### config.mk
export PLATFORM = asap7
export DESIGN_NAME = io_uart_hub_flat
export DESIGN_NICKNAME = d
export VERILOG_FILES = /design/src/rtl/io_hub_pkg.sv /design/src/rtl/io_uart_hub_if.sv /design/src/rtl/uart_tx_ser.sv /design/src/rtl/io_uart_hub.sv /design/src/flat_wrapper.sv
export SDC_FILE = /design/constraint.sdc
export NUM_CORES = 1
export LEC_CHECK = 0
export ABC_CLOCK_PERIOD_IN_PS = 760
export BUFFER_PORTS_ARGS = -buffer_cell BUFx2_ASAP7_75t_R
export CORE_MARGIN = 2
export CORE_UTILIZATION = 59
export CORNER = BC
export DETAILED_ROUTE_END_ITERATION = 12
export PLACE_DENSITY = 0.85
export RECOVER_POWER = 50
export SKIP_CTS_REPAIR_TIMING = 1
export SLEW_MARGIN = 20
export SYNTH_ARGS = -nofsm -noshare
export SYNTH_HDL_FRONTEND = slang
export SYNTH_SLANG_ARGS = --single-unit
export TNS_END_PERCENT = 30
### constraint.sdc
# times in ps, capacitances in fF
create_clock -name clk -period 760 [get_ports clk]
set_input_delay 152 -clock clk [delete_from_list [all_inputs] [get_ports clk]]
set_output_delay 152 -clock clk [all_outputs]
set_load 2 [all_outputs]
### src/rtl/io_hub_pkg.sv
// Shared constants and types for the multi-port I/O hub and its UART serializer.
package io_hub_pkg;

    localparam int unsigned IO_LED_BIT       = 0;
    localparam int unsigned IO_UART_DATA_BIT = 1;
    localparam int unsigned IO_UART_STAT_BIT = 2;
    localparam int unsigned IO_HALT_BIT      = 3;

    localparam int unsigned ST_BUSY      = 9;
    localparam int unsigned ST_IDLE      = 10;
    localparam int unsigned ST_OVF       = 11;
    localparam int unsigned ST_COUNT_LSB = 16;

    typedef enum logic [1:0] {
        IDLE  = 2'd0,
        START = 2'd1,
        DATA  = 2'd2,
        STOP  = 2'd3
    } ser_state_e;

endpackage

### src/rtl/io_uart_hub_if.sv
// CPU I/O write/read channels for all ports, one 32-bit lane per port.
interface io_uart_hub_if #(
    parameter int unsigned NPORTS = 2
);
    logic [NPORTS-1:0]    io_wr;
    logic [32*NPORTS-1:0] io_addr;
    logic [32*NPORTS-1:0] io_wdata;
    logic [32*NPORTS-1:0] io_rdata;

    modport master (
        output io_wr,
        output io_addr,
        output io_wdata,
        input  io_rdata
    );

    modport slave (
        input  io_wr,
        input  io_addr,
        input  io_wdata,
        output io_rdata
    );
endinterface

### src/rtl/uart_tx_ser.sv
// 8N1 UART serializer: accepts a byte when idle, holds each bit for DIV cycles.
module uart_tx_ser
    import io_hub_pkg::*;
#(
    parameter int unsigned DIV = 434
) (
    input  logic       clk,
    input  logic       reset,
    input  logic       in_valid,
    input  logic [7:0] in_data,
    output logic       in_ready_c,
    output logic       tx
);

    localparam int unsigned TW = $clog2(DIV);

    ser_state_e    state_q, state_d;
    logic [TW-1:0] tmr_q, tmr_d;
    logic [2:0]    bit_q, bit_d;
    logic [7:0]    shf_q, shf_d;
    logic          tx_d;
    logic          tmr_end_c;

    assign tmr_end_c = (tmr_q == TW'(DIV - 1));

    always_ff @(posedge clk) begin
        if (reset) begin
            state_q <= IDLE;
            tmr_q   <= '0;
            bit_q   <= '0;
            shf_q   <= '0;
            tx      <= 1'b1;
        end else begin
            state_q <= state_d;
            tmr_q   <= tmr_d;
            bit_q   <= bit_d;
            shf_q   <= shf_d;
            tx      <= tx_d;
        end
    end

    always_comb begin
        state_d    = state_q;
        tmr_d      = tmr_q + TW'(1);
        bit_d      = bit_q;
        shf_d      = shf_q;
        tx_d       = tx;
        in_ready_c = 1'b0;
        case (state_q)
            IDLE: begin
                in_ready_c = 1'b1;
                tmr_d      = '0;
                if (in_valid) begin
                    shf_d   = in_data;
                    bit_d   = '0;
                    tx_d    = 1'b0;
                    state_d = START;
                end
            end
            START: begin
                if (tmr_end_c) begin
                    tmr_d   = '0;
                    tx_d    = shf_q[0];
                    state_d = DATA;
                end
            end
            DATA: begin
                // shift register always presents the current bit at [0]
                if (tmr_end_c) begin
                    tmr_d = '0;
                    if (bit_q == 3'd7) begin
                        tx_d    = 1'b1;
                        state_d = STOP;
                    end else begin
                        shf_d = shf_q >> 1;
                        tx_d  = shf_q[1];
                        bit_d = bit_q + 3'd1;
                    end
                end
            end
            STOP: begin
                if (tmr_end_c) begin
                    tmr_d   = '0;
                    state_d = IDLE;
                end
            end
            default: state_d = IDLE;
        endcase
    end

endmodule

### src/rtl/io_uart_hub.sv
// Merges NPORTS CPU I/O channels into LED/halt registers and a shared buffered UART TX.
module io_uart_hub
    import io_hub_pkg::*;
#(
    parameter int unsigned NPORTS      = 2,
    parameter int unsigned FIFO_DEPTH  = 16,
    parameter int unsigned CLK_FREQ_HZ = 50000000,
    parameter int unsigned BAUD_RATE   = 115200
) (
    input  logic          clk,
    input  logic          reset,
    io_uart_hub_if.slave  bus,
    output logic [7:0]    leds,
    output logic          halt,
    output logic          uart_tx
);

    localparam int unsigned DIV   = CLK_FREQ_HZ / BAUD_RATE;
    localparam int unsigned PTR_W = (NPORTS > 1) ? $clog2(NPORTS) : 1;
    localparam int unsigned AW    = $clog2(FIFO_DEPTH);
    localparam int unsigned CNT_W = AW + 1;

    logic [NPORTS-1:0] sel_led_c, sel_data_c, sel_stat_c, sel_halt_c;
    logic [NPORTS-1:0] wr_data_c, wr_stat_c, accept_c;
    logic [NPORTS-1:0] pend_vld, ovf;
    logic [7:0]        pend_data [NPORTS];
    logic [PTR_W-1:0]  rr_ptr;
    logic              gnt_vld_c;
    logic [PTR_W-1:0]  gnt_idx_c;
    logic [NPORTS-1:0] gnt_oh_c;
    int unsigned       scan;

    logic [7:0]        fifo_mem [FIFO_DEPTH];
    logic [AW-1:0]     wr_ptr, rd_ptr;
    logic [CNT_W-1:0]  fifo_cnt;
    logic              fifo_full_c, fifo_nempty_c, push_c, pop_c;
    logic              ser_ready_c, tx_idle_c;
    logic [7:0]        led_d_c;
    logic              led_we_c;
    logic              unused_c;

    // Per-port word decode; address bits outside [5:2] and data above [7:0] are don't-care
    always_comb begin
        unused_c = 1'b0;
        for (int i = 0; i < int'(NPORTS); i++) begin
            sel_led_c[i]  = bus.io_addr[32*i + 2 + IO_LED_BIT];
            sel_data_c[i] = bus.io_addr[32*i + 2 + IO_UART_DATA_BIT];
            sel_stat_c[i] = bus.io_addr[32*i + 2 + IO_UART_STAT_BIT];
            sel_halt_c[i] = bus.io_addr[32*i + 2 + IO_HALT_BIT];
            unused_c ^= ^{bus.io_addr[32*i + 6 +: 26], bus.io_addr[32*i +: 2],
                          bus.io_wdata[32*i + 8 +: 24]};
        end
    end

    assign wr_data_c = bus.io_wr & sel_data_c;
    assign wr_stat_c = bus.io_wr & sel_stat_c;
    assign accept_c  = wr_data_c & (~pend_vld | gnt_oh_c);

    // Round-robin: first occupied slot at or after rr_ptr, only while the FIFO has room
    always_comb begin
        gnt_vld_c = 1'b0;
        gnt_idx_c = '0;
        gnt_oh_c  = '0;
        scan      = 0;
        if (!fifo_full_c) begin
            for (int unsigned k = 0; k < NPORTS; k++) begin
                scan = 32'(rr_ptr) + k;
                if (scan >= NPORTS) scan = scan - NPORTS;
                if (!gnt_vld_c && pend_vld[PTR_W'(scan)]) begin
                    gnt_vld_c = 1'b1;
                    gnt_idx_c = PTR_W'(scan);
                end
            end
        end
        gnt_oh_c[gnt_idx_c] = gnt_vld_c;
    end

    always_ff @(posedge clk) begin
        if (reset) begin
            pend_vld <= '0;
            ovf      <= '0;
            rr_ptr   <= '0;
        end else begin
            for (int i = 0; i < int'(NPORTS); i++) begin
                if (accept_c[i])      pend_vld[i] <= 1'b1;
                else if (gnt_oh_c[i]) pend_vld[i] <= 1'b0;
                // a dropped write sets the flag even if software clears it this cycle
                if (wr_data_c[i] && !accept_c[i]) ovf[i] <= 1'b1;
                else if (wr_stat_c[i])             ovf[i] <= 1'b0;
            end
            if (gnt_vld_c)
                rr_ptr <= (gnt_idx_c == PTR_W'(NPORTS - 1)) ? '0 : gnt_idx_c + PTR_W'(1);
        end
    end

    always_ff @(posedge clk) begin
        for (int i = 0; i < int'(NPORTS); i++)
            if (accept_c[i]) pend_data[i] <= bus.io_wdata[32*i +: 8];
    end

    // TX FIFO
    assign fifo_full_c   = (fifo_cnt == CNT_W'(FIFO_DEPTH));
    assign fifo_nempty_c = (fifo_cnt != '0);
    assign push_c        = gnt_vld_c;
    assign pop_c         = ser_ready_c && fifo_nempty_c;

    always_ff @(posedge clk) begin
        if (reset) begin
            wr_ptr   <= '0;
            rd_ptr   <= '0;
            fifo_cnt <= '0;
        end else begin
            if (push_c) wr_ptr <= wr_ptr + AW'(1);
            if (pop_c)  rd_ptr <= rd_ptr + AW'(1);
            case ({push_c, pop_c})
                2'b10:   fifo_cnt <= fifo_cnt + CNT_W'(1);
                2'b01:   fifo_cnt <= fifo_cnt - CNT_W'(1);
                default: fifo_cnt <= fifo_cnt;
            endcase
        end
    end

    always_ff @(posedge clk) begin
        if (push_c) fifo_mem[wr_ptr] <= pend_data[gnt_idx_c];
    end

    uart_tx_ser #(
        .DIV (DIV)
    ) u_ser (
        .clk        (clk),
        .reset      (reset),
        .in_valid   (fifo_nempty_c),
        .in_data    (fifo_mem[rd_ptr]),
        .in_ready_c (ser_ready_c),
        .tx         (uart_tx)
    );

    // LED: lowest-indexed writer wins, so scan high to low
    always_comb begin
        led_d_c  = leds;
        led_we_c = 1'b0;
        for (int i = int'(NPORTS) - 1; i >= 0; i--) begin
            if (bus.io_wr[i] && sel_led_c[i]) begin
                led_d_c  = bus.io_wdata[32*i +: 8];
                led_we_c = 1'b1;
            end
        end
    end

    always_ff @(posedge clk) begin
        if (reset) begin
            leds <= '0;
            halt <= 1'b0;
        end else begin
            if (led_we_c) leds <= led_d_c;
            if (|(bus.io_wr & sel_halt_c)) halt <= 1'b1;
        end
    end

    assign tx_idle_c = !fifo_nempty_c && !(|pend_vld) && ser_ready_c;

    // Status word; every non-status read returns zero
    always_comb begin
        logic [31:0] st;
        bus.io_rdata = '0;
        st           = '0;
        for (int i = 0; i < int'(NPORTS); i++) begin
            st                         = '0;
            st[ST_BUSY]                = pend_vld[i] | fifo_full_c;
            st[ST_IDLE]                = tx_idle_c;
            st[ST_OVF]                 = ovf[i];
            st[ST_COUNT_LSB +: CNT_W]  = fifo_cnt;
            if (sel_stat_c[i]) bus.io_rdata[32*i +: 32] = st;
        end
    end

endmodule

### src/flat_wrapper.sv
// flat-port wrapper written by rule: the top's interface ports become plain ports
module io_uart_hub_flat import io_hub_pkg::*;
#(
    parameter int unsigned NPORTS      = 2,
    parameter int unsigned FIFO_DEPTH  = 16,
    parameter int unsigned CLK_FREQ_HZ = 50000000,
    parameter int unsigned BAUD_RATE   = 115200
)
  (clk, reset, leds, halt, uart_tx, bus_io_wr, bus_io_addr, bus_io_wdata, bus_io_rdata);
  io_uart_hub_if #(.NPORTS(NPORTS)) bus_i ();
  input  logic clk;
  input  logic reset;
  output logic [7:0] leds;
  output logic halt;
  output logic uart_tx;
  input wire logic [$bits(bus_i.io_wr)-1:0] bus_io_wr;
  input wire logic [$bits(bus_i.io_addr)-1:0] bus_io_addr;
  input wire logic [$bits(bus_i.io_wdata)-1:0] bus_io_wdata;
  output wire logic [$bits(bus_i.io_rdata)-1:0] bus_io_rdata;
  assign bus_i.io_wr = bus_io_wr;
  assign bus_i.io_addr = bus_io_addr;
  assign bus_i.io_wdata = bus_io_wdata;
  assign bus_io_rdata = bus_i.io_rdata;
  io_uart_hub #(.NPORTS(NPORTS), .FIFO_DEPTH(FIFO_DEPTH), .CLK_FREQ_HZ(CLK_FREQ_HZ), .BAUD_RATE(BAUD_RATE)) u_core (.clk(clk), .reset(reset), .bus(bus_i), .leds(leds), .halt(halt), .uart_tx(uart_tx));
endmodule
==> flow_summary.json <==
{
  "final_cells": 1238,
  "ys_top_cells_by_area": "DFFHQNx1 41%, AO21x1 9.6%, NOR2x1 9.0%, NAND2x1 5.1%, OA211x2 4.8%",
  "start_util": 0.606,
  "yosys_warnings": 1,
  "viasPerCell": 7.40,
  "io_buffer_count": 53,
  "synth.most_common_cell": "DFFHQNx1",
  "synthTopCellsByCount": "198 x DFFHQNx1, 154 x AO21x1, 145 x NOR2x1",
  "grtUsagem4": 0.0192,
  "fp.dieArea_um2": 379,
  "hold_viol": 0,
  "io_pins": 206,
  "drive_gt1_frac": 0.241,
  "ctsLongestPathBuffers": 2,
  "min_to": "u_core.u_ser.bit_q[2]",
  "comb_power_share": 0.341,
  "irDropWorstVdd_mv": 6.16,
  "maxCapViolations": 0,
  "core.rowCount": 56,
  "cts_buffers": 17,
  "gp_congestion": 0.567,
  "grt_setup_unrepaired": "no",
  "power.share.switching": 0.331,
  "post_drt_wl_per_cell_um": 2.11,
  "grt_pass1_wl_um": 4090,
  "syn2layout_area_growth_pct": 3.96,
  "tightest_slew_ps": 238,
  "syn-instance-count": 1120,
  "grt_usage": 0.0809,
  "synthDistinctLibCells": 39,
  "h-tree-depth": 4,
  "p_leak_nw": 91.4,
  "busiest_layer": "M2",
  "synth_top_flop_cell": "DFFHQNx1",
  "clk_pin_slew_ps": 20,
  "grt_pass1_vias": 8181,
  "hp-start": "u_core.u_ser.bit_q[2]",
  "holdWs_ps": 40.3,
  "synth.top_cell.area_share": 0.410,
  "slew_violations": 0,
  "yosys.area.top_type": "DFFHQNx1",
  "crit_arrival_ps": 241,
  "drc": 0,
  "first_pass_iters": 4,
  "die_w_um": 19.5,
  "ff2ff_path_depth": 6,
  "overflow": 0,
  "fin_nets": 1247,
  "ys_seq_elements": 198,
  "async_reset_ff_frac": 0,
  "grt_start_max_net_pins": 74,
  "diodes": 0,
  "antenna_left": 0,
  "worstSetupPathType": "reg2out",
  "seq_area_frac_synth": 0.410,
  "finalClockSkew_ps": 7.02,
  "cts_tree": "done",
  "netlist_area_um2": 141,
  "core_um2": 233,
  "use_m2": 0.186,
  "dp_hpwl_um": 1760,
  "status": "finished, final reports clean",
  "die_y_um": 19.5,
  "cts.sinks": 198,
  "clkPwrFrac": 0.265,
  "drt_iter0_drc": 204,
  "wirelength_um": 2610,
  "setup_tns_ps": 0,
  "finalSetupViolCount": 0,
  "fmax_mhz": 2540,
  "power.internal_mw": 0.934,
  "p_sw_mw": 0.462,
  "p_per_area_nw_per_um2": 9530,
  "holdCritPathClass": "reg2reg",
  "clk_latency_ps": 67,
  "timing.rr.end": "u_core.u_ser.shf_q[4]",
  "finalCriticalPeriod_ps": 393,
  "r2r_slack_ps": 440,
  "syn_avg_cell_area_um2": 0.126,
  "cts-root-buf": "BUFx4",
  "grtUsagem3": 0.167,
  "power_frac_seq": 0.394,
  "place_inst": 1206,
  "required_ps": 608,
  "finalCritPeriodShare": 0.517,
  "critPathLaunchType": "flip-flop",
  "hold_depth": 1,
  "routed-via-count": 9157,
  "maxSlewHeadroom": 0.256,
  "endpoint_kind": "primary output",
  "critical_path.max_fanout": 9
}
## layer usage
layer | up-vias | wire length [um]
M5 | 2 | 66
M6 | 0 | 0
M2 | 4892 | 988
M7 | - | 0
M4 | 84 | 250
M3 | 558 | 1300
M1 | 3621 | -
## power groups by stage
| stage | Combinational (mW) | Clock (mW) | Sequential (mW) |
|---|---|---|---|
| 6_report | 0.476 | 0.370 | 0.551 |
| 5_1_grt | 0.493 | 0.381 | 0.554 |
| 3_3_place_gp | 0.467 | 0 | 0.564 |
| 2_1_floorplan | 0.454 | 0 | 0.555 |
| 3_5_place_dp | 0.471 | 0 | 0.565 |
| 4_1_cts | 0.473 | 0.370 | 0.551 |
## layout make-up
type,count,area (um^2)
fillers,1177,86.1
multi-input cells,706,68.3
flip-flops and latches,198,57.8
clock buffers,20,4.68
repair buffers,55,4.04
inverters,87,3.81
well taps,112,3.27
clock inverters,12,2.60
tie cells,48,2.10
## worst max-delay path by stage
| stage | from | end | slack (ps) | cells after the start |
|---|---|---|---|---|
| 6_report | u_core.fifo_cnt[2] | bus_io_rdata[42] | 367 | 4 |
| 5_1_grt | u_core.fifo_cnt[2] | bus_io_rdata[42] | 359 | 4 |
| 4_1_cts | u_core.fifo_cnt[2] | bus_io_rdata[42] | 376 | 4 |
| 3_5_place_dp | bus_io_addr[4] | bus_io_rdata[10] | 397 | 3 |
| 3_3_place_gp | reset | u_core.u_ser.tmr_q[3] | 397 | 4 |
| 2_1_floorplan | bus_io_addr[4] | bus_io_rdata[10] | 411 | 2 |
## registers in the layout (all words and copies together) (netlist names), named ones only
signal,cells
u_core.pend_data,16
u_core.pend_vld,2
u_core.rd_ptr,4
u_core.ovf,2
u_core.u_ser.tmr_q,9
u_core.u_ser.bit_q,3
u_core.fifo_cnt,5
u_core.fifo_mem,128
u_core.u_ser.shf_q,8
u_core.u_ser.tx,1
u_core.leds,8
u_core.halt,1
u_core.u_ser.state_q,2
u_core.rr_ptr,1
u_core.wr_ptr,4
## layout by cell type (no fill, tap or decap), drive strengths merged, types with 2 or more instances in the layout
master and n:
BUF 75, AND3 34, OR5 2, OR4 3
AND5 3, AO221 11, CKINVDC 5, AO32 4
FA 2, OR2 5, XOR2 3, AOI22 10
AND4 14, INV 94, OA21 36, AO22 2
TIELO 48, OAI21 3, AO21 160, NAND2 82
AOI21 20, DFFHQN 198, NOR2 147, AND2 62
XNOR2 5, OR3 36, OA211 58, AOI211 2
## kinds of logic after synthesis
kind of cell / after synthesis / share of synthesized area
adder cells (fa/ha/maj): 2 / 0.00290
flip-flops: 198 / 0.410
AND/OR/NAND/NOR: 389 / 0.250
AO/OA/AOI/OAI: 307 / 0.223
buffers and inverters: 215 / 0.104
other: 1 / 0.000310
XOR/XNOR: 8 / 0.00910
## worst max-delay path: stages, from the launching register on
cell and delay, ps:
DFFHQNx1 51, AND4x1 46, AND4x1 35, AND4x1 24, BUFx2 16
## stage by stage
| step | utilization | total power, mW | area [um^2] | worst slack (ps) |
|---|---|---|---|---|
| floorplan | - | 1.01 | 143 | 411 |
| global placement | 0.599 | 1.03 | 139 | 397 |
| detailed placement | 0.599 | 1.04 | 139 | 397 |
| CTS | 0.631 | 1.39 | 147 | 376 |
| global route | 0.630 | 1.43 | 147 | 359 |
| finish | 0.630 | 1.40 | 147 | 367 |
(Power assumes the default switching activity.)
